This design was run with a modified .lib file in place of the original IHP SG13G2 PDK's. Gate delays, capacitances and power were changed (see the excerpt below), so these are not the results of the original IHP SG13G2. The PDK's .lef, .gds and wire RC files are unchanged.

`src/rtl/bus_arbiter_rr6.sv`:
```
// bus_arbiter_rr6: round-robin owner of a shared 16-bit bus mux with hold limit and one-cycle turnaround gap.
// Optional macro ARB_LOCK_EN: owner-held lock suspends the hold limit while the owner keeps requesting.
module bus_arbiter_rr6 #(
    parameter int NUM_REQ   = 6,
    parameter int MAX_HOLD  = 8,
    parameter int CNT_WIDTH = 8
) (
    input  logic       clk,
    input  logic       reset,
    input  logic [5:0] req,
    input  logic       lock,
    output logic [5:0] grant,
    output logic [2:0] sel,
    output logic       busy,
    output logic       expired
);

    typedef enum logic [1:0] {
        ST_IDLE = 2'b00,
        ST_OWN  = 2'b01,
        ST_GAP  = 2'b10
    } state_t;

    localparam logic [5:0]           REQ_MASK_C = 6'((7'd1 << NUM_REQ) - 7'd1);
    localparam logic [CNT_WIDTH-1:0] MAX_HOLD_C = CNT_WIDTH'(MAX_HOLD);
    localparam logic [CNT_WIDTH-1:0] CNT_ONE_C  = CNT_WIDTH'(1);

    function automatic logic [5:0] onehot6(input logic [2:0] idx);
        logic [5:0] v;
        case (idx)
            3'd0:    v = 6'b000001;
            3'd1:    v = 6'b000010;
            3'd2:    v = 6'b000100;
            3'd3:    v = 6'b001000;
            3'd4:    v = 6'b010000;
            3'd5:    v = 6'b100000;
            default: v = 6'b000000;
        endcase
        return v;
    endfunction

    function automatic logic [2:0] next_idx(input logic [2:0] k);
        logic [2:0] n;
        if (k >= 3'(NUM_REQ - 1)) begin
            n = 3'd0;
        end else begin
            n = k + 3'd1;
        end
        return n;
    endfunction

    state_t               state_r, state_s;
    logic [CNT_WIDTH-1:0] cnt_r, cnt_s;
    logic [2:0]           ptr_r, ptr_s;
    logic [5:0]           grant_r, grant_s;
    logic [2:0]           sel_r, sel_s;
    logic                 busy_r, busy_s;
    logic                 expired_r, expired_s;

    logic [5:0] req_m_s;
    logic       owner_req_s;
    logic       lock_hold_s;
    logic       win_found_s;
    logic [2:0] win_idx_s;
    logic [3:0] scan_s;

    assign req_m_s     = req & REQ_MASK_C;
    assign owner_req_s = |(req_m_s & grant_r);

`ifdef ARB_LOCK_EN
    assign lock_hold_s = lock;
`else
    assign lock_hold_s = lock & 1'b0;
`endif

    // Rotating priority scan: first masked request at or above the pointer, wrapping at NUM_REQ.
    always_comb begin
        win_found_s = 1'b0;
        win_idx_s   = 3'd0;
        scan_s      = 4'd0;
        for (int i = 0; i < NUM_REQ; i++) begin
            scan_s = {1'b0, ptr_r} + 4'(i);
            if (scan_s >= 4'(NUM_REQ)) begin
                scan_s = scan_s - 4'(NUM_REQ);
            end else begin
                scan_s = scan_s;
            end
            if (!win_found_s && req_m_s[scan_s[2:0]]) begin
                win_found_s = 1'b1;
                win_idx_s   = scan_s[2:0];
            end else begin
                win_found_s = win_found_s;
            end
        end
    end

    // Next-state and next-output logic; sel only moves on a new grant so the mux never switches mid-transfer.
    always_comb begin
        state_s   = state_r;
        cnt_s     = cnt_r;
        ptr_s     = ptr_r;
        grant_s   = grant_r;
        sel_s     = sel_r;
        busy_s    = busy_r;
        expired_s = 1'b0;
        case (state_r)
            ST_IDLE: begin
                if (win_found_s) begin
                    state_s = ST_OWN;
                    grant_s = onehot6(win_idx_s);
                    sel_s   = win_idx_s;
                    busy_s  = 1'b1;
                    cnt_s   = CNT_ONE_C;
                end else begin
                    grant_s = 6'b000000;
                    busy_s  = 1'b0;
                end
            end
            ST_OWN: begin
                if (!owner_req_s) begin
                    state_s = ST_GAP;
                    grant_s = 6'b000000;
                    busy_s  = 1'b0;
                    ptr_s   = next_idx(sel_r);
                    cnt_s   = '0;
                end else if (lock_hold_s) begin
                    if (cnt_r < MAX_HOLD_C) begin
                        cnt_s = cnt_r + CNT_ONE_C;
                    end else begin
                        cnt_s = cnt_r;
                    end
                end else if (cnt_r >= MAX_HOLD_C) begin
                    state_s   = ST_GAP;
                    grant_s   = 6'b000000;
                    busy_s    = 1'b0;
                    ptr_s     = next_idx(sel_r);
                    cnt_s     = '0;
                    expired_s = 1'b1;
                end else begin
                    cnt_s = cnt_r + CNT_ONE_C;
                end
            end
            ST_GAP: begin
                state_s = ST_IDLE;
                grant_s = 6'b000000;
                busy_s  = 1'b0;
            end
            default: begin
                state_s = ST_IDLE;
                grant_s = 6'b000000;
                busy_s  = 1'b0;
                cnt_s   = '0;
            end
        endcase
    end

    // State and registered outputs; reset drops ownership at once without a gap or expiry pulse.
    always_ff @(posedge clk) begin
        if (reset) begin
            state_r   <= ST_IDLE;
            cnt_r     <= '0;
            ptr_r     <= 3'd0;
            grant_r   <= 6'b000000;
            sel_r     <= 3'b000;
            busy_r    <= 1'b0;
            expired_r <= 1'b0;
        end else begin
            state_r   <= state_s;
            cnt_r     <= cnt_s;
            ptr_r     <= ptr_s;
            grant_r   <= grant_s;
            sel_r     <= sel_s;
            busy_r    <= busy_s;
            expired_r <= expired_s;
        end
    end

    assign grant   = grant_r;
    assign sel     = sel_r;
    assign busy    = busy_r;
    assign expired = expired_r;

endmodule
```
`config.mk`:
```
export PLATFORM = ihp-sg13g2
export DESIGN_NAME = bus_arbiter_rr6
export DESIGN_NICKNAME = d
export VERILOG_FILES = /design/src/rtl/bus_arbiter_rr6.sv
export SDC_FILE = /design/constraint.sdc
export NUM_CORES = 1
export LEC_CHECK = 0
export BUFFER_PORTS_ARGS = -buffer_cell sg13g2_buf_4
export CORE_MARGIN = 24
export CORE_UTILIZATION = 58
export CTS_CLUSTER_SIZE = 5
export DETAILED_ROUTE_END_ITERATION = 8
export HOLD_SLACK_MARGIN = 0.03
export LIB_FILES = /design/modified/sg13g2_stdcell_typ_1p20V_25C.lib
export PLACE_DENSITY = 0.81
export SETUP_SLACK_MARGIN = 0.15
export SYNTH_ARGS = -nofsm -noshare
export SYNTH_HDL_FRONTEND = slang
export SYNTH_SLANG_ARGS = --single-unit
```
`constraint.sdc`:
```
create_clock -name clk -period 2.1 [get_ports clk]
set_input_delay 0 -clock clk [delete_from_list [all_inputs] [get_ports clk]]
set_output_delay 0 -clock clk [all_outputs]
set_load 0.01 [all_outputs]
```
`ihp-sg13g2_excerpts/config.mk`:
```
# Some lines of ihp-sg13g2/config.mk
# A value set with ?= is a default, which the design's own settings replace.
export DONT_USE_CELLS += \
sg13g2_lgcp_1 \
sg13g2_sighold \
sg13g2_slgcp_1 \
sg13g2_dfrbp_2
export IO_PLACER_V ?= Metal2
export IO_PLACER_H ?= Metal3
export MIN_ROUTING_LAYER    ?= Metal2
export MAX_ROUTING_LAYER    ?= Metal5
```
`ihp-sg13g2_excerpts/tech.lef`:
```
# Some lines of ihp-sg13g2/lef/sg13g2_tech.lef
LAYER Metal2
  TYPE ROUTING ;
  DIRECTION VERTICAL ;
  PITCH 0.48 ;
  WIDTH 0.20 ;
END Metal2
LAYER Metal3
  TYPE ROUTING ;
  DIRECTION HORIZONTAL ;
  PITCH 0.42 ;
  WIDTH 0.20 ;
END Metal3
LAYER Metal4
  TYPE ROUTING ;
  DIRECTION VERTICAL ;
  PITCH 0.48 ;
  WIDTH 0.20 ;
END Metal4
LAYER Metal5
  TYPE ROUTING ;
  DIRECTION HORIZONTAL ;
  PITCH 0.42 ;
  WIDTH 0.20 ;
END Metal5
# Some lines of ihp-sg13g2/lef/sg13g2_stdcell.lef
SITE CoreSite
  CLASS CORE ;
  SIZE 0.48 BY 3.78 ;
END CoreSite
```
`ihp-sg13g2_excerpts/setRC.tcl`:
```
# Some lines of ihp-sg13g2/setRC.tcl
# kohm/um and pF/um, for estimates until the routed wires are extracted.
set_layer_rc -layer Metal2 -resistance 2.53519E-03 -capacitance 1.69121E-04
set_layer_rc -layer Metal3 -resistance 1.54329E-03 -capacitance 1.82832E-04
set_layer_rc -layer Metal4 -resistance 6.31424E-04 -capacitance 1.66454E-04
set_layer_rc -layer Metal5 -resistance 6.84051E-04 -capacitance 8.57431E-05
set_wire_rc -signal -resistance 2.07259E-03 -capacitance 1.73072E-04
set_wire_rc -clock -resistance 2.48603E-03 -capacitance 1.44812E-04
```
`ihp-sg13g2_excerpts/modified/cells.lib`:
```
/* modified .lib (not the original values) */
/* Excerpt of the modified library that the flow read. It holds, for a selection of cell families,
   the type with the most total area after synthesis of the first run. Some cells of the worst setup
   path after layout of the first run are included. Some of that path's arcs have their delay table,
   with only the index points near the path's slews and loads. Of an arc's conditions, only those
   that set its delay on the path are kept. Further tables are examples, with their first few index
   points only. Other cells, attributes and tables are omitted. */
/* /design/modified/sg13g2_stdcell_typ_1p20V_25C.lib (modified) */
library (sg13g2_stdcell_typ_1p20V_25C) {
  delay_model : table_lookup;
  capacitive_load_unit (1,pf);
  leakage_power_unit : "1pW";
  time_unit : "1ns";
  voltage_unit : "1V";
  nom_voltage : 1.2;
  power_lut_template (POWER_7x7ds1) {
    variable_1 : input_transition_time;
    variable_2 : total_output_net_capacitance;
  }
  lu_table_template (TIMING_DELAY_7x7ds1) {
    variable_1 : input_net_transition;
    variable_2 : total_output_net_capacitance;
  }
  power_lut_template (passive_POWER_7x1ds1) {
    variable_1 : input_transition_time;
  }
  cell (sg13g2_a21oi_1) {
    area : 9.072;
    cell_leakage_power : 70.9757;
    pin (Y) {
      direction : "output";
      function : "!((A1*A2)+B1)";
      max_capacitance : 0.3;
    }
    pin (A1) {
      direction : "input";
      capacitance : 0.00274267;
    }
    pin (A2) {
      direction : "input";
      capacitance : 0.00277504;
    }
    pin (B1) {
      direction : "input";
      capacitance : 0.00261924;
    }
  }
  cell (sg13g2_a221oi_1) {
    area : 14.5152;
    pin (Y) {
      direction : "output";
      function : "!((A1*A2)+(B1*B2)+C1)";
      max_capacitance : 0.3;
      timing () {
        related_pin : "B1";
        timing_sense : negative_unate;
        timing_type : combinational;
        when : "(A1 * !A2 * B2 * !C1)";
        cell_rise (TIMING_DELAY_7x7ds1) {
          index_1 ("0.0186, 0.0966");
          index_2 ("0.001, 0.0234, 0.039");
          values ( \
            "0.0715767, 0.222174, 0.32534", \
            "0.0915788, 0.244463, 0.348077" \
          );
        }
      }
    }
    pin (A1) {
      direction : "input";
      capacitance : 0.00269956;
    }
    pin (A2) {
      direction : "input";
      capacitance : 0.00273225;
    }
    pin (B1) {
      direction : "input";
      capacitance : 0.00266132;
    }
    pin (B2) {
      direction : "input";
      capacitance : 0.00274874;
    }
    pin (C1) {
      direction : "input";
      capacitance : 0.00259887;
    }
  }
  cell (sg13g2_and3_1) {
    area : 12.7008;
    cell_leakage_power : 98.2635;
    pin (X) {
      direction : "output";
      function : "(A*B*C)";
      max_capacitance : 0.3;
      timing () {
        related_pin : "B";
        timing_sense : positive_unate;
        timing_type : combinational;
        cell_rise (TIMING_DELAY_7x7ds1) {
          index_1 ("0.0966, 0.174, 0.3294");
          index_2 ("0.001, 0.0234");
          values ( \
            "0.0934423, 0.148298", \
            "0.10984, 0.165894", \
            "0.134299, 0.192594" \
          );
        }
      }
    }
    pin (A) {
      direction : "input";
      capacitance : 0.00230751;
    }
    pin (B) {
      direction : "input";
      capacitance : 0.00228811;
    }
    pin (C) {
      direction : "input";
      capacitance : 0.00229546;
    }
  }
  cell (sg13g2_buf_1) {
    area : 7.2576;
    pin (X) {
      direction : "output";
      function : "A";
      max_capacitance : 0.3;
      timing () {
        related_pin : "A";
        timing_sense : positive_unate;
        timing_type : combinational;
        cell_rise (TIMING_DELAY_7x7ds1) {
          index_1 ("0.0186, 0.0966, 0.174");
          index_2 ("0.001, 0.0234, 0.039");
          values ( \
            "0.0313116, 0.0726485, 0.100101", \
            "0.0522738, 0.0940136, 0.121511", \
            "0.0653864, 0.107591, 0.135036" \
          );
        }
      }
    }
    pin (A) {
      direction : "input";
      capacitance : 0.00242183;
    }
  }
  cell (sg13g2_buf_16) {
    area : 45.36;
    cell_leakage_power : 526.448;
    pin (X) {
      direction : "output";
      function : "A";
      max_capacitance : 4.8;
    }
    pin (A) {
      direction : "input";
      capacitance : 0.0182434;
    }
  }
  cell (sg13g2_dfrbpq_1) {
    area : 48.9888;
    cell_leakage_power : 265.468;
    pin (Q) {
      direction : "output";
      function : "IQ";
      max_capacitance : 0.3;
    }
    pin (CLK) {
      direction : "input";
      capacitance : 0.00351749;
      internal_power () {
        rise_power (passive_POWER_7x1ds1) {
          index_1 ("0.0186, 0.0966, 0.174");
          values ( \
            "0.00994212, 0.00959445, 0.00961821" \
          );
        }
      }
    }
    pin (D) {
      direction : "input";
      capacitance : 0.00180292;
    }
    pin (RESET_B) {
      direction : "input";
      capacitance : 0.00646006;
    }
    ff (IQ,IQN) {
      clear : "RESET_B'";
      clocked_on : "CLK";
      next_state : "D";
    }
  }
  cell (sg13g2_dfrbpq_2) {
    area : 50.8032;
    pin (Q) {
      direction : "output";
      function : "IQ";
      max_capacitance : 0.6;
      timing () {
        related_pin : "CLK";
        timing_sense : non_unate;
        timing_type : rising_edge;
        cell_rise (TIMING_DELAY_7x7ds1) {
          index_1 ("0.0186, 0.0966");
          index_2 ("0.0468, 0.078, 0.1296");
          values ( \
            "0.277524, 0.328053, 0.411118", \
            "0.321071, 0.371561, 0.454735" \
          );
        }
      }
    }
    pin (CLK) {
      direction : "input";
      capacitance : 0.00352941;
    }
    pin (D) {
      direction : "input";
      capacitance : 0.00180757;
    }
    pin (RESET_B) {
      direction : "input";
      capacitance : 0.00651601;
    }
    ff (IQ,IQN) {
      clear : "RESET_B'";
      clocked_on : "CLK";
      next_state : "D";
    }
  }
  cell (sg13g2_inv_1) {
    area : 5.4432;
    cell_leakage_power : 39.062;
    pin (Y) {
      direction : "output";
      function : "!(A)";
      max_capacitance : 0.3;
      timing () {
        related_pin : "A";
        timing_sense : negative_unate;
        timing_type : combinational;
        cell_rise (TIMING_DELAY_7x7ds1) {
          index_1 ("0.0186, 0.0966");
          index_2 ("0.001, 0.0234");
          values ( \
            "0.0201534, 0.083199", \
            "0.0390367, 0.124831" \
          );
        }
      }
    }
    pin (A) {
      direction : "input";
      capacitance : 0.00309685;
    }
  }
  cell (sg13g2_mux2_1) {
    area : 18.144;
    cell_leakage_power : 115.779;
    pin (X) {
      direction : "output";
      function : "(!S*A0)+(S*A1)";
      max_capacitance : 0.3;
      timing () {
        related_pin : "S";
        timing_sense : positive_unate;
        timing_type : combinational;
        when : "(!A0 * A1)";
        cell_fall (TIMING_DELAY_7x7ds1) {
          index_1 ("0.0186, 0.0966, 0.174, 0.3294");
          index_2 ("0.001, 0.0234");
          values ( \
            "0.12663, 0.203701", \
            "0.162302, 0.239639", \
            "0.188005, 0.266916", \
            "0.227473, 0.310339" \
          );
        }
      }
      timing () {
        related_pin : "S";
        timing_sense : negative_unate;
        timing_type : combinational;
        when : "(A0 * !A1)";
        cell_fall (TIMING_DELAY_7x7ds1) {
          index_1 ("0.0186, 0.0966, 0.174");
          index_2 ("0.001, 0.0234");
          values ( \
            "0.16217, 0.23948", \
            "0.201231, 0.278456", \
            "0.226121, 0.303209" \
          );
        }
      }
      internal_power () {
        related_pin : "S";
        rise_power (POWER_7x7ds1) {
          index_1 ("0.0186, 0.0966");
          index_2 ("0.001, 0.0234");
          values ( \
            "0.00753372, 0.00784962", \
            "0.00745791, 0.00775779" \
          );
        }
      }
    }
    pin (A0) {
      direction : "input";
      capacitance : 0.00255811;
    }
    pin (A1) {
      direction : "input";
      capacitance : 0.00265384;
    }
    pin (S) {
      direction : "input";
      capacitance : 0.00464629;
    }
  }
  cell (sg13g2_nand2_1) {
    area : 7.2576;
    cell_leakage_power : 40.6228;
    pin (Y) {
      direction : "output";
      function : "!(A*B)";
      max_capacitance : 0.3;
      internal_power () {
        related_pin : "B";
        rise_power (POWER_7x7ds1) {
          index_1 ("0.0186, 0.0966, 0.174");
          index_2 ("0.001, 0.0234, 0.039");
          values ( \
            "0.00113171, 0.00121731, 0.00120299", \
            "0.0010432, 0.00113833, 0.00114134", \
            "0.0011107, 0.00110255, 0.00112408" \
          );
        }
      }
    }
    pin (A) {
      direction : "input";
      capacitance : 0.00253962;
    }
    pin (B) {
      direction : "input";
      capacitance : 0.00262075;
    }
  }
  cell (sg13g2_nand2b_1) {
    area : 9.072;
    pin (Y) {
      direction : "output";
      function : "!(!A_N*B)";
      max_capacitance : 0.3;
      timing () {
        related_pin : "B";
        timing_sense : negative_unate;
        timing_type : combinational;
        cell_fall (TIMING_DELAY_7x7ds1) {
          index_1 ("0.0186, 0.0966");
          index_2 ("0.001, 0.0234");
          values ( \
            "0.0412624, 0.144432", \
            "0.0666743, 0.183083" \
          );
        }
      }
    }
    pin (A_N) {
      direction : "input";
      capacitance : 0.00197312;
    }
    pin (B) {
      direction : "input";
      capacitance : 0.00266233;
    }
  }
  cell (sg13g2_nor2_1) {
    area : 7.2576;
    cell_leakage_power : 43.9495;
    pin (Y) {
      direction : "output";
      function : "!(A+B)";
      max_capacitance : 0.3;
      timing () {
        related_pin : "A";
        timing_sense : negative_unate;
        timing_type : combinational;
        cell_rise (TIMING_DELAY_7x7ds1) {
          index_1 ("0.0186, 0.0966");
          index_2 ("0.001, 0.0234");
          values ( \
            "0.0356557, 0.146979", \
            "0.055769, 0.173434" \
          );
        }
      }
    }
    pin (A) {
      direction : "input";
      capacitance : 0.00288865;
    }
    pin (B) {
      direction : "input";
      capacitance : 0.00277311;
    }
  }
  cell (sg13g2_o21ai_1) {
    area : 9.072;
    cell_leakage_power : 86.1152;
    pin (Y) {
      direction : "output";
      function : "!((A1+A2)*B1)";
      max_capacitance : 0.3;
      timing () {
        related_pin : "A2";
        timing_sense : negative_unate;
        timing_type : combinational;
        cell_rise (TIMING_DELAY_7x7ds1) {
          index_1 ("0.0186, 0.0966");
          index_2 ("0.001, 0.0234, 0.039");
          values ( \
            "0.0567293, 0.209873, 0.314024", \
            "0.0852605, 0.244432, 0.348925" \
          );
        }
      }
    }
    pin (A1) {
      direction : "input";
      capacitance : 0.00367499;
    }
    pin (A2) {
      direction : "input";
      capacitance : 0.00364125;
    }
    pin (B1) {
      direction : "input";
      capacitance : 0.0034985;
    }
  }
  cell (sg13g2_tiehi) {
    area : 7.2576;
    cell_leakage_power : 33.6783;
    pin (L_HI) {
      direction : "output";
      function : "1";
    }
  }
  cell (sg13g2_xnor2_1) {
    area : 14.5152;
    cell_leakage_power : 83.7498;
    pin (Y) {
      direction : "output";
      function : "!(A^B)";
      max_capacitance : 0.3;
      timing () {
        related_pin : "A";
        timing_sense : non_unate;
        timing_type : combinational;
        cell_rise (TIMING_DELAY_7x7ds1) {
          index_1 ("0.0186, 0.0966");
          index_2 ("0.001, 0.0234");
          values ( \
            "0.0587478, 0.201328", \
            "0.0884928, 0.23607" \
          );
        }
      }
    }
    pin (A) {
      direction : "input";
      capacitance : 0.00539692;
    }
    pin (B) {
      direction : "input";
      capacitance : 0.00488478;
    }
  }
}
```
# results with the modified .lib
* The excerpt's cells in the synthesized netlist of the first run
** Cells by type
- dfrbpq_1 :: count 20, total area 979.8 um2
- mux2_1 :: count 13, total area 235.9 um2
- nand2_1 :: count 20, total area 145.2 um2
- o21ai_1 :: count 16, total area 145.2 um2
- a21oi_1 :: count 15, total area 136.1 um2
- nor2_1 :: count 11, total area 79.8 um2
- a221oi_1 :: count 5, total area 72.6 um2
- nand2b_1 :: count 8, total area 72.6 um2
- and3_1 :: count 5, total area 63.5 um2
- inv_1 :: count 10, total area 54.4 um2
- buf_16 :: count 1, total area 45.4 um2
- xnor2_1 :: count 3, total area 43.5 um2
- buf_1 :: count 4, total area 29.0 um2
- tiehi :: count 1, total area 7.3 um2
- types not in the excerpt (13) :: count 47, total area 638.6 um2
- total :: count 179, total area 2748.7 um2

* Cell delays on the worst setup path of the routed design of the first run
Extracted parasitics: loads include the wires, and delays are computed at the effective capacitance, not at the whole load.
** Start of the path
- Path type :: register to register
- Launch clock arrival :: 0.1171 ns
** Arc by arc
- dfrbpq_2 :: pins CLK->Q, edge in and out rise->rise, input wire delay 0.0000 ns, input transition 0.0381 ns, load 0.0478 pF, cell delay 0.2891 ns, arrival at the output 0.4062 ns
- buf_1 :: pins A->X, edge in and out rise->rise, input wire delay 0.0013 ns, input transition 0.1205 ns, load 0.0260 pF, cell delay 0.1025 ns, arrival at the output 0.5101 ns
- mux2_1 :: pins S->X, edge in and out rise->fall, input wire delay 0.0002 ns, input transition 0.0707 ns, load 0.0085 pF, cell delay 0.2142 ns, arrival at the output 0.7245 ns
- mux4_1 :: pins A3->X, edge in and out fall->fall, input wire delay 0.0001 ns, input transition 0.0575 ns, load 0.0246 pF, cell delay 0.3168 ns, arrival at the output 1.0414 ns
- mux2_1 :: pins S->X, edge in and out fall->fall, input wire delay 0.0004 ns, input transition 0.1190 ns, load 0.0067 pF, cell delay 0.1895 ns, arrival at the output 1.2313 ns
- a221oi_1 :: pins B1->Y, edge in and out fall->rise, input wire delay 0.0001 ns, input transition 0.0522 ns, load 0.0123 pF, cell delay 0.1568 ns, arrival at the output 1.3882 ns
- and3_1 :: pins B->X, edge in and out rise->rise, input wire delay 0.0003 ns, input transition 0.1608 ns, load 0.0138 pF, cell delay 0.1388 ns, arrival at the output 1.5273 ns
- nand2b_1 :: pins B->Y, edge in and out rise->fall, input wire delay 0.0002 ns, input transition 0.0530 ns, load 0.0048 pF, cell delay 0.0708 ns, arrival at the output 1.5984 ns
- o21ai_1 :: pins A2->Y, edge in and out fall->rise, input wire delay 0.0000 ns, input transition 0.0479 ns, load 0.0079 pF, cell delay 0.1154 ns, arrival at the output 1.7138 ns
** End of the path
- Arrival time :: 1.7140 ns
- Required time :: 2.0592 ns
- Path slack :: 0.3453 ns

# results with the modified .lib
==> results.md, run 1 <==
- The cell area after technology mapping is 2750 um^2.
- After floorplanning, the core was divided into 17 placement rows.
- The endpoint of the worst hold path is ptr_r[0]$_SDFFE_PP0P_.
- The routed wirelength normalized by instance count is 24.5 um.
- The worst setup path is of the reg2reg kind.
- The routed layout has 1,425 vias.
- The maximum number of pins on one net before global-route repair is 9.
- The run finished with clean final reports.
- The tool flagged a number of max-cap violations equal to 0.
- The cell area reported after detailed placement is 3120 um^2.
- The design area is between 3000 and 4000 um^2.
- The sequential cells in the finished layout cover a total of 982 um^2.
- The number of hold violations in the final report is 0.
- The depth of the most critical reg-to-reg path is 8.
- Of the cells placed in the final design, the portion with a size suffix greater than 1 is 0.124.
- Counting the buffers created by CTS gives 5.
- The area of the die is 13,700 um^2.
- Counting distinct cell types in the post-synthesis netlist gives 27.
- The final critical path time including I/O delays and setup is 1.75 ns.
- For this design the static power due to leakage is around 0.05 uW.
- The number of inserted diodes is 0.
- The critical path's largest stage delay is 0.32 ns.
- Synthesis handed over a netlist of 179 instances.
- The initial utilization of the core area, before any placement, comes to 0.623.
- The leading area contributor after synthesis is dfrbpq_1.
- The root buffer selected by CTS is buf_2.
- The clock insertion delay at the later pin of the skew report is 0.12 ns.
- The endpoint of the most critical register-to-register path is grant[5]$_SDFFE_PP0P_.
- The finished layout holds roughly 230 standard cells, fillers aside.
- The die boundary height is roughly 120 um.
- The worst hold slack is 0.215 ns.
- The signed area change from the synthesized netlist to the final layout is 16.4%.
- The via count of the first global-routing pass is 1,402.
- The power density relative to cell area is approximately 460 nW/um^2.
- The clock tree skew after final layout is 0.00365 ns.
- The number of well taps is 0.
- Setup repair after global routing left no endpoint under its margin.
- In this run the critical register-to-register path is launched from ptr_r[1]$_SDFFE_PP0P_.
- The largest fanout on the critical path is 6.
- The worst voltage drop across the vdd grid is ~0.006 V.
- The max-fanout violation count was 0.
- The worst hold path begins at reset.
- The total overflow left after global routing is 0.
- The core outline area is 4410 um^2.
- The number of warnings issued by yosys is 1.
- The number of top-level pins is 20.
- The cell family contributing the most delay on the critical path is multiplexers.
- The number of detailed-routing iterations run before antenna repair is 4.
- After detailed routing, the number of vias per cell comes to 6.31.
- The final-layout fill cell count is roughly 210.
- For this run, design rule violations remaining after detail routing come to 0.
- The cell with the most instances on the worst path is mux2_1.
- The setup TNS is 0 ns.
- Detailed placement ended at an HPWL of 4.56 mm.
- For this run, the top clock speed supported by timing is 0.570 GHz.
- STA puts the critical path data required time at about 2.1 ns.
- The number of placed instances, taps included, is roughly 220.
- The H-tree was split into 2 levels.
- The headroom to the max-slew limit is 0.878.
- The transition time at the pin with the least slew margin is 0.306 ns.
- Ranked by total cell area, the synthesized netlist is headed by dfrbpq_1 (36%), mux2_1 (8.6%), mux4_1 (8.3%).
- The number of buffer cells added on primary ports is 18.
- The die is around 120 um wide.
- The combined area of the multi-input logic cells is 1610 um^2.
- The worst hold path passes through 3 cells.
- The count of pins over their slew limit is 0.
- The flip-flop cell with the highest count after synthesis is dfrbpq_1.
- For this block, the initial DRC count from the detailed router was about 190.
- Of the post-synthesis cell area, the dominant cell type holds 0.356.
- The mean post-synth cell area is 15.4 um^2.
- The clock drives 20 sinks.
- The sum of routed wire length over all layers is 5.54 mm.
- The initial antenna violation count is 0.
- The worst setup path is launched from a flip-flop.
- On the critical path, the stage with the largest delay is an instance of mux4_1.
- The sequential element share of the synthesized area is 0.356.
- The post-layout net count is between 200 and 250.
- The number of nets still failing antenna checks after routing is 0.
- The first-pass GRT wire length is 8.83 mm.
- The clock tree from TritonCTS is built.
- In the global route stage, overall resource usage came out at 0.0570.
- The worst setup path is captured at a flip-flop.
- Counting along the longest clock path gives a buffer depth of 2.
- For flop-to-flop paths, the worst setup slack is 0.35 ns.
- Together, buffers and inverters on the worst path number 1.
- Walking the worst path, the cells encountered are buf_1 -> mux2_1 -> mux4_1 -> mux2_1 -> a221oi_1 -> and3_1 -> nand2b_1 -> o21ai_1.
- The final worst-path cycle share is 0.836.
- Synthesis inferred 20 register bits.
- The final setup violation count is 0.
- The clock transition at the register clock pins on the worst setup and hold paths after CTS is 0.04 ns.
- Counting instances in the post-synthesis netlist gives the leading cell types as dfrbpq_1 (20), nand2_1 (20), o21ai_1 (16), a21oi_1 (15), mux2_1 (13).
- For the worst setup path, the data arrival time is 1.71 ns.
- The worst hold path belongs to the class in2reg.
- The global placer's final weighted congestion is roughly 0.49.
## worst max-delay path by stage
stage	to	startpoint	cells past startpoint	slack, ns
floorplan	grant[1]$_SDFFE_PP0P_	ptr_r[1]$_SDFFE_PP0P_	8	0.64
global placement	grant[5]$_SDFFE_PP0P_	ptr_r[1]$_SDFFE_PP0P_	7	0.36
detailed placement	grant[5]$_SDFFE_PP0P_	ptr_r[1]$_SDFFE_PP0P_	7	0.26
CTS	grant[5]$_SDFFE_PP0P_	ptr_r[1]$_SDFFE_PP0P_	7	0.22
global route	grant[3]$_SDFFE_PP0P_	ptr_r[1]$_SDFFE_PP0P_	7	0.21
finish	grant[5]$_SDFFE_PP0P_	ptr_r[1]$_SDFFE_PP0P_	8	0.35
## timing repair
action                     CTS  global route
setup buffers                0             2
hold buffers                 1             0
hold endpoints to repair     3             0
setup endpoints to repair    0             4
gates resized for setup      0             1
## per-stage QoR
| step | utilization | total power (uW) | setup WS (ns) |
|---|---|---|---|
| 2_1_floorplan | - | 1140 | 0.635 |
| 3_3_place_gp | 0.708 | 1280 | 0.359 |
| 3_5_place_dp | 0.708 | 1330 | 0.261 |
| 4_1_cts | 0.722 | 1450 | 0.218 |
| 5_1_grt | 0.726 | 1570 | 0.214 |
| 6_report | 0.726 | 1470 | 0.345 |
## logic make-up (layout without fill, tap and decap cells)
| group | Yosys count | count (layout) | share of synthesized area |
|---|---|---|---|
| muxes | 20 | 20 | 0.176 |
| xor gates and xnor gates | 3 | 3 | 0.0158 |
| and+or+nand+nor | 76 | 76 | 0.243 |
| buffers and inverters | 18 | 46 | 0.0561 |
| other | 1 | 20 | 0.00264 |
| DFF | 20 | 20 | 0.356 |
| AOI/OAI and AO/OA | 41 | 41 | 0.150 |
## per-layer routing
| metal | up-vias | wire length (um) | track usage |
|---|---|---|---|
| Metal1 | 740 | - | - |
| Metal2 | 626 | 2870 | 0.150 |
| Metal3 | 56 | 2340 | 0.0855 |
| Metal4 | 3 | 294 | 0 |
| Metal5 | - | 25 | 0 |
## state kept, by name (all words and copies together) (netlist names)
register,count
busy,1
state_r,2
ptr_r,3
sel,3
expired,1
cnt_r,4
grant,6
## cells in the final DEF (no fill, tap or decap), types with 6 or more instances in the layout
master,count
nor2b_1,8
a21oi_1,15
tiehi,20
dfrbpq_1,19
mux4_1,6
inv_1,10
nor2_1,11
buf_4,18
buf_1,10
nand2b_1,8
nand2_1,20
nand3_1,8
buf_2,6
nor3_1,7
mux2_1,13
o21ai_1,16
## tightest hold or removal path, delay by kind of cell
kind	cells	cell delay, ns
buf+inv	2	0.28
compound gates	1	0.02
## power by group
group | total, uW | internal [uW] | switching [uW]
Sequential | 636 | 574 | 61.7
Combinational | 710 | 302 | 409
Clock | 121 | 31.2 | 90.1
Total | 1470 | 907 | 560
## layout make-up
class / count / share of cell area
clock buffers: 5 / 0.0142
multi-input cells: 140 / 0.502
flip-flops and latches: 20 / 0.307
inverters: 11 / 0.0193
tie cells: 20 / 0.0454
repair buffers: 30 / 0.112
Note: power is estimated with default switching activity, not from simulation.
==> run 2: changes to the inputs <==
--- a/config.mk
+++ b/config.mk
@@ -5,14 +5,15 @@
 export SDC_FILE = /design/constraint.sdc
 export NUM_CORES = 1
 export LEC_CHECK = 0
+export ABC_AREA = 1
 export BUFFER_PORTS_ARGS = -buffer_cell sg13g2_buf_4
 export CORE_MARGIN = 24
-export CORE_UTILIZATION = 58
+export CORE_UTILIZATION = 52
 export CTS_CLUSTER_SIZE = 5
 export DETAILED_ROUTE_END_ITERATION = 8
 export HOLD_SLACK_MARGIN = 0.03
 export LIB_FILES = /design/modified/sg13g2_stdcell_typ_1p20V_25C.lib
-export PLACE_DENSITY = 0.81
+export PLACE_DENSITY = 0.77
 export SETUP_SLACK_MARGIN = 0.15
 export SYNTH_ARGS = -nofsm -noshare
 export SYNTH_HDL_FRONTEND = slang
==> constraint.sdc (replaced) <==
create_clock -name clk -period 1.5 [get_ports clk]
set_input_delay 0 -clock clk [delete_from_list [all_inputs] [get_ports clk]]
set_output_delay 0 -clock clk [all_outputs]
set_load 0.01 [all_outputs]
# results with the modified .lib
==> run 2 against run 1 <==
Utilization grew 2.9 points. Fmax grew 24%. Global-route usage shrank 0.39 points. Design area grew 14%. Die area grew 4.0%.
==> results.md, run 2 <==
- The via count is 1,621 (was 1,425).
- The cell with the most instances on the worst path is nor2_2 (was mux2_1).
- The Metal3 wirelength from detailed routing is 2.09 mm (was 2.34 mm).
- The transition time at the pin with the least slew margin is 0.225 ns (was 0.306 ns).
- The H-tree depth was 2 (unchanged).
- The count of pins over their slew limit is 0 (unchanged).
- The die boundary height is 119 um (was 117 um).
- The global placer's final weighted congestion was 0.475 (was 0.487).
- Worst path cell trace: buf_1 -> nor2_2 -> nor2_2 -> inv_2 -> nor2_1 -> nor3_2 -> buf_1 -> inv_1 -> a21oi_1 -> a21oi_1 -> inv_1 -> nor2_1 -> nand2_1 -> nor2_2 -> nand2_2 -> buf_1 -> nor2_2 -> a21oi_2 -> nor2b_2 (was buf_1 -> mux2_1 -> mux4_1 -> mux2_1 -> a221oi_1 -> and3_1 -> nand2b_1 -> o21ai_1).
- The highest layer used for signal routing was Metal4 (was Metal5).
- The total CTS buffers is 5 (unchanged).
- The die boundary width is 119 um (was 117 um).
- The achievable clock frequency is 0.704 GHz (was 0.570 GHz).
- The count of routing violations after the opening detailed-route iteration is 106 (was 191).
- The critical path's slowest cell is dfrbpq_2 (was mux4_1).
- The worst setup path category is reg2reg (unchanged).
- The critical path's largest stage delay came to 0.24 ns (was 0.32 ns).
- The cell depth of the worst min-delay path is 4 (was 3).
- The clock insertion delay at the later pin of the skew report is 0.11 ns (was 0.12 ns).
- The largest fanout on the critical path came to 5 (was 6).
- The via-per-instance ratio was 5.30 (was 6.31).
- The routed wirelength normalized by instance count is 18.3 um (was 24.5 um).
- The top-area cell type share of the netlist area is 0.372 (was 0.356).
- The number of well taps is 0 (unchanged).
- The number of detailed-routing iterations run before antenna repair was 4 (unchanged).
- The number of hold violations in the final report is 0 (unchanged).
- The headroom to the max-slew limit is 0.910 (was 0.878).
- The via count of the first global-routing pass is 1,555 (was 1,402).
- The required time at the endpoint of the critical path is 1.48 ns (was 2.06 ns).
- The depth of the most critical reg-to-reg path is 19 (was 8).
- The startpoint class of the critical path is a flip-flop (unchanged).
- The clock tree from TritonCTS is built (unchanged).
- The mean post-synth cell area is 12.2 um^2 (was 15.4 um^2).
- The all-layer global routing usage is 0.0531 (was 0.0570).
- The layout cell share with drive strength beyond 1 is 0.297 (was 0.124).
- The final critical path time including I/O delays and setup is 1.42 ns (was 1.75 ns).
- The number of maximum-capacitance violations is 0 (unchanged).
- The critical path endpoint category was a flip-flop (unchanged).
- The area of the die is 14,200 um^2 (was 13,700 um^2).
- The cell with the most instances after synthesis is nor2_1.
- Leaving out fill and tap cells, the most frequent cell in the layout is nor2_1.
- The clock transition at the register clock pins on the worst setup and hold paths after CTS came to 0.03 ns (was 0.04 ns).
- The flip-flop count of the largest register, all copies and words added was 6 (unchanged).
- The number of inserted diodes is 0 (unchanged).
- Top cells by instance count after synthesis: nor2_1 (59), a21oi_1 (30), inv_1 (25), dfrbpq_1 (20), nand2_1 (17) (was dfrbpq_1 (20), nand2_1 (20), o21ai_1 (16), a21oi_1 (15), mux2_1 (13)).
- The routed length on Metal2 is 3.38 mm (was 2.87 mm).
- The gate family responsible for the most delay along the worst path is simple AND/OR/NAND/NOR gates (was multiplexers).
- The final setup violation count came to 0 (unchanged).
- The final-layout fill cell count is 243 (was 213).
- The max-fanout violation count came to 0 (unchanged).
- The post-DP HPWL was 4.14 mm (was 4.56 mm).
- The utilization after layout is 0.755 (was 0.726).
- The count of buffering cells on the critical path with inverters included is 6 (was 1).
- The number of cells on the critical path was 19 (was 8).
- The number of top-level pins is 20 (unchanged).
- The number of DRC violations after detailed routing is 0 (unchanged).
- The cell area after technology mapping was 2630 um^2 (was 2750 um^2).
- The post-layout net count was 317 (was 237).
- The maximum root-to-sink buffer count is 2 (unchanged).
- The maximum number of pins on one net before global-route repair is 9 (unchanged).
- The standard-cell row count is 18 (was 17).
- The sum of routed wire length over all layers came to 5.59 mm (was 5.54 mm).
- Status: finished, final reports clean (unchanged).
- The signed area change from the synthesized netlist to the final layout is 38.4% (was 16.4%).
- The clock sink count is 20 (unchanged).
- The number of buffer cells added on primary ports was 18 (unchanged).
- Top library cells by usage in the layout, fill and taps aside: nor2_1 (44), buf_1 (41), inv_1 (24) (was nand2_1 (20), tiehi (20), dfrbpq_1 (19)).
- The final worst-path cycle share is 0.947 (was 0.836).
- The number of warnings issued by yosys was 1 (unchanged).
- The data arrival time of the worst path is 1.40 ns (was 1.71 ns).
- The first-pass GRT wire length is 8.78 mm (was 8.83 mm).
- The sequential element share of the synthesized area is 0.372 (was 0.356).
- The flip-flop and latch count after synthesis came to 20 (unchanged).
- The initial antenna violation count is 0 (unchanged).
- Largest cells by area after synthesis: dfrbpq_1 (37%), nor2_1 (16%), a21oi_1 (10%) (was dfrbpq_1 (36%), mux2_1 (8.6%), mux4_1 (8.3%)).
- The wire length on Metal4 came to 121 um (was 294 um).
- The clock tree skew after final layout came to 0.00251 ns (was 0.00365 ns).
- The flip-flop cell with the highest count after synthesis is dfrbpq_1 (unchanged).
- The effective utilization at floorplan is 0.545 (was 0.623).
- The type of the most critical hold path was in2reg (unchanged).
- The root buffer selected by CTS is buf_4 (was buf_2).
- The leading area contributor after synthesis is dfrbpq_1 (unchanged).
- The reg2reg setup slack was 0.08 ns (was 0.35 ns).
- The core outline area came to 4830 um^2 (was 4410 um^2).
- The synthesized netlist cell count is 216 (was 179).
- The total grt overflow was 0 (unchanged).
- The distinct cell type count of the synthesized netlist was 24 (was 27).
- The number of nets still failing antenna checks after routing is 0 (unchanged).
- RSZ-0062 raised after global routing: yes (was no).
## run 2: changes by cell type after synthesis, moves of 4 or more
cell,previous run,this run
a21oi_2,0,4
o21ai_1,16,1
mux4_1,6,0
a21oi_1,15,30
nand3_1,8,2
nor2_1,11,59
a22oi_1,3,9
and3_1,5,1
inv_1,10,25
mux2_1,13,0
nor2_2,0,4
nand2b_1,8,2
## run 2: worst register-to-register path: cells and delay by family (launching register included)
| kind | cells | stage delay (ns) |
|---|---|---|
| AO/OA/AOI/OAI | 3 | 0.15 |
| flip-flops | 1 | 0.24 |
| buffers and inverters | 6 | 0.30 |
| AND/OR/NAND/NOR | 10 | 0.61 |
## run 2: logic make-up (layout without fill, tap and decap cells)
kind of cell | count (synthesis) | after routing | share of synthesized area
AO/OA/AOI/OAI | 46 | 46 | 0.177
buffers and inverters | 33 | 104 | 0.0806
flip-flops | 20 | 20 | 0.372
other | 1 | 20 | 0.00276
AND/OR/NAND/NOR | 116 | 116 | 0.368
## run 2: final timing paths
check / from / to
max: ptr_r[1]$_SDFFE_PP0P_ / grant[1]$_SDFFE_PP0P_
max reg2reg: ptr_r[1]$_SDFFE_PP0P_ / grant[1]$_SDFFE_PP0P_
min: req[5] / expired$_SDFF_PP0_
min reg2reg: busy$_SDFFE_PP0P_ / busy$_SDFFE_PP0P_
## run 2: what timing repair did
| item | CTS | global route |
|---|---|---|
| setup buffers | 8 | 15 |
| endpoints found under the setup margin | 13 | 15 |
| hold endpoints to repair | 4 | 0 |
| hold buffers | 1 | 0 |
| pin swaps | 3 | 16 |
| cloned | 0 | 0 |
| resized for setup | 18 | 29 |
## run 2: final cells by class
type | count | area, um^2 | share of cell area
clock buffers | 5 | 72.6 | 0.0199
repair buffers | 71 | 689 | 0.189
flip-flops and latches | 20 | 985 | 0.270
multi-input cells | 162 | 1590 | 0.436
inverters | 28 | 163 | 0.0448
tie cells | 20 | 145 | 0.0398
## run 2: routing by layer
metal,global-route usage,vias up
Metal1,-,877
Metal2,0.144,714
Metal3,0.0763,30
Metal4,0,0
Metal5,0,-
## run 2: metrics by stage
stage	hold WS [ns]	setup TNS (ns)	cell area (um^2)	worst slack, ns	cells
2_1_floorplan	0.151	0	2770	0.203	235
3_3_place_gp	0.116	0	3200	0.0857	277
3_5_place_dp	0.117	0	3200	0.0258	277
4_1_cts	0.185	0	3400	0.146	291
5_1_grt	0.221	-0.0726	3650	-0.0335	306
6_report	0.184	0	3650	0.0799	306
Power of run 2 is left out: the tool's default activity adds up to more than one toggle a clock period on the data nets, which glitch-free logic cannot reach.
==> run 3: changes to the inputs <==
--- a/config.mk
+++ b/config.mk
@@ -7,7 +7,6 @@
 export LEC_CHECK = 0
 export ABC_AREA = 1
 export BUFFER_PORTS_ARGS = -buffer_cell sg13g2_buf_4
-export CORE_MARGIN = 24
 export CORE_UTILIZATION = 52
 export CTS_CLUSTER_SIZE = 5
 export DETAILED_ROUTE_END_ITERATION = 8
# results with the modified .lib
==> run 3 against run 2 <==
Worst setup slack improved by 0.023 ns. Non-clock buffer count rose by 6. Hold slack improved by 0.019 ns. Flip-flop and latch count did not move. Largest cell class unchanged. Utilization rose by 0.32 points.
==> results.md, run 3 (same netlist as run 2, synthesis figures left out) <==
- The cell depth of the worst min-delay path came to 4 (unchanged).
- The count of buffering cells on the critical path with inverters included is 3 (was 6).
- The initial antenna violation count is 0 (unchanged).
- The endpoint of the most critical register-to-register path was grant[2]$_SDFFE_PP0P_ (was grant[1]$_SDFFE_PP0P_).
- The post-layout net count was 323 (was 317).
- The first-pass GRT wire length is 8.52 mm (was 8.78 mm).
- The design area is 3640 um^2 (was 3650 um^2).
- The transition time at the pin with the least slew margin is 0.235 ns (was 0.225 ns).
- The routed length on Metal2 is 3.16 mm (was 3.38 mm).
- The clock tree skew after final layout is 0.000851 ns (was 0.00251 ns).
- Worst path cell trace: nor2_2 -> buf_1 -> a21oi_2 -> nand2_2 -> nand3_1 -> a21oi_2 -> nand3_1 -> buf_2 -> nor3_2 -> nand3b_1 -> a21oi_1 -> buf_2 -> a22oi_1 -> nor2_1 (was buf_1 -> nor2_2 -> nor2_2 -> inv_2 -> nor2_1 -> nor3_2 -> buf_1 -> inv_1 -> a21oi_1 -> a21oi_1 -> inv_1 -> nor2_1 -> nand2_1 -> nor2_2 -> nand2_2 -> buf_1 -> nor2_2 -> a21oi_2 -> nor2b_2).
- The startpoint of the lowest-slack register-to-register path is ptr_r[1]$_SDFFE_PP0P_ (unchanged).
- The worst hold slack came to 0.203 ns (was 0.184 ns).
- The reg2reg setup slack is 0.10 ns (was 0.08 ns).
- The via count of the first global-routing pass is 1,559 (was 1,555).
- The startpoint class of the critical path is a flip-flop (unchanged).
- The number of well taps is 0 (unchanged).
- The number of hold violations in the final report came to 0 (unchanged).
- The combined area of the multi-input logic cells is 1540 um^2 (was 1590 um^2).
- The die boundary height was 106 um (was 119 um).
- The layout cell share with drive strength beyond 1 is 0.250 (was 0.297).
- The number of buffer cells added on primary ports came to 18 (unchanged).
- The via-per-instance ratio is 5.29 (was 5.30).
- The count of pins over their slew limit came to 0 (unchanged).
- The total CTS buffers came to 5 (unchanged).
- The max-fanout violation count came to 0 (unchanged).
- The headroom to the max-slew limit is 0.906 (was 0.910).
- The maximum number of pins on one net before global-route repair is 9 (unchanged).
- The type of the most critical hold path was in2reg (unchanged).
- The final setup violation count is 0 (unchanged).
- The depth of the most critical reg-to-reg path is 14 (was 19).
- The count of routing violations after the opening detailed-route iteration is 95 (was 106).
- The wire length on Metal4 is 150 um (was 121 um).
- The total grt overflow is 0 (unchanged).
- The root buffer selected by CTS is buf_4 (unchanged).
- The area of the die came to 11,300 um^2 (was 14,200 um^2).
- RSZ-0062 raised after global routing: yes (unchanged).
- The minimum setup slack in the final design is 0.103 ns (was 0.0799 ns).
- The register area is 985 um^2 (unchanged).
- The endpoint of the worst hold path was expired$_SDFF_PP0_ (unchanged).
- The flip-flop count of the largest register, all copies and words added is 6 (unchanged).
- The Metal3 wirelength from detailed routing is 2.02 mm (was 2.09 mm).
- The standard-cell row count is 18 (unchanged).
- The die boundary width was 106 um (was 119 um).
- The clock transition at the register clock pins on the worst setup and hold paths after CTS is 0.03 ns (about the same).
- The clock sink count is 20 (unchanged).
- The core outline area came to 4800 um^2 (was 4830 um^2).
- The required time at the endpoint of the critical path was 1.47 ns (was 1.48 ns).
- The achievable clock frequency was 0.716 GHz (was 0.704 GHz).
- The number of inserted diodes is 0 (unchanged).
- The maximum root-to-sink buffer count is 2 (unchanged).
- The worst setup path category is reg2reg (unchanged).
- The most frequent standard cell in the layout excluding fill and tap cells is buf_1 (was nor2_1).
- The startpoint of the tightest hold check path is req[5] (unchanged).
- The number of DRC violations after detailed routing is 0 (unchanged).
- The gate family responsible for the most delay along the worst path is simple AND/OR/NAND/NOR gates (unchanged).
- The sum of routed wire length over all layers is 5.33 mm (was 5.59 mm).
- The final-layout fill cell count is 240 (was 243).
- The post-placement worst setup slack came to 0.0269 ns (was 0.0258 ns).
- The routed wirelength normalized by instance count is 17.1 um (was 18.3 um).
- The number of nets still failing antenna checks after routing came to 0 (unchanged).
- The via count is 1,651 (was 1,621).
- The largest fanout on the critical path was 6 (was 5).
- The effective utilization at floorplan came to 0.549 (was 0.545).
- The cell area reported after detailed placement is 3330 um^2 (was 3200 um^2).
- The global placer's final weighted congestion is 0.481 (was 0.475).
- The final worst-path cycle share is 0.931 (was 0.947).
- The all-layer global routing usage was 0.0676 (was 0.0531).
- The critical path's largest stage delay is 0.24 ns (about the same).
- The critical path's slowest cell is dfrbpq_2 (unchanged).
- The data arrival time of the worst path is 1.37 ns (was 1.40 ns).
- The utilization after layout is 0.758 (was 0.755).
- The H-tree depth is 2 (unchanged).
- Top library cells by usage in the layout, fill and taps aside: buf_1 (50), nor2_1 (49), a21oi_1 (23), buf_4 (23), inv_1 (22) (was nor2_1 (44), buf_1 (41), inv_1 (24)).
- The number of top-level pins was 20 (unchanged).
- The clock tree from TritonCTS is built (unchanged).
- The clock insertion delay at the later pin of the skew report is 0.11 ns (about the same).
- The critical path endpoint category is a flip-flop (unchanged).
- The number of maximum-capacitance violations was 0 (unchanged).
- The final critical path time including I/O delays and setup is 1.40 ns (was 1.42 ns).
- The post-DP HPWL is 4.11 mm (was 4.14 mm).
- The number of detailed-routing iterations run before antenna repair came to 4 (unchanged).
- Status: finished, final reports clean (unchanged).
- The signed area change from the synthesized netlist to the final layout is 38.1% (was 38.4%).
run 3: cell count changes in the layout (fill, tap and decap cells not counted), moves of 3 or more:
cell,previous run,this run
buf_1,41,50
nor2_2,19,14
a21oi_2,15,11
nor2_1,44,49
a21oi_1,19,23
buf_2,10,7
run 3: timing repair:
action,in CTS,in global routing
pin swaps,5,3
setup buffers,5,6
gates resized for setup,24,12
endpoints found under the hold margin,3,0
hold buffers,1,0
setup endpoints to repair,14,15
run 3: per-layer routing:
metal / track usage / vias up / part of all wire
Metal1: - / 897 / -
Metal2: 0.188 / 722 / 0.59
Metal3: 0.0943 / 32 / 0.38
Metal4: 0 / 0 / 0.028
Metal5: 0 / - / 0
run 3: worst max-delay path by stage:
stage                     startpoint               endpoint  slack (ns)  cells after the start
4_1_cts        ptr_r[1]$_SDFFE_PP0P_  grant[2]$_SDFFE_PP0P_        0.14                     14
5_1_grt        ptr_r[1]$_SDFFE_PP0P_  grant[2]$_SDFFE_PP0P_       -0.01                     17
2_1_floorplan  ptr_r[2]$_SDFFE_PP0P_  grant[1]$_SDFFE_PP0P_        0.20                     14
3_3_place_gp   ptr_r[1]$_SDFFE_PP0P_  grant[0]$_SDFFE_PP0P_        0.08                     17
6_report       ptr_r[1]$_SDFFE_PP0P_  grant[2]$_SDFFE_PP0P_        0.10                     14
3_5_place_dp   ptr_r[0]$_SDFFE_PP0P_  grant[0]$_SDFFE_PP0P_        0.03                     17
run 3: area by class of cell:
cell class,count,area share
multi-input combinational,162,0.423
sequential,20,0.271
timing repair buffer,77,0.200
inverter,28,0.0459
tie,20,0.0399
clock buffer,5,0.0200
run 3: through the flow:
| step | instances | setup TNS [ns] |
|---|---|---|
| final | 312 | 0 |
| after global routing | 312 | -0.0138 |
| after CTS | 306 | 0 |
| after detailed placement | 295 | 0 |
| after global placement | 295 | 0 |
| after floorplan | 235 | 0 |
run 3: tightest hold or removal path: stages:
cell and delay [ns]:
buf_4 0.04, a221oi_1 0.13, nor2_1 0.05, and3_1 0.05
Power of run 3 is left out for the same reason.
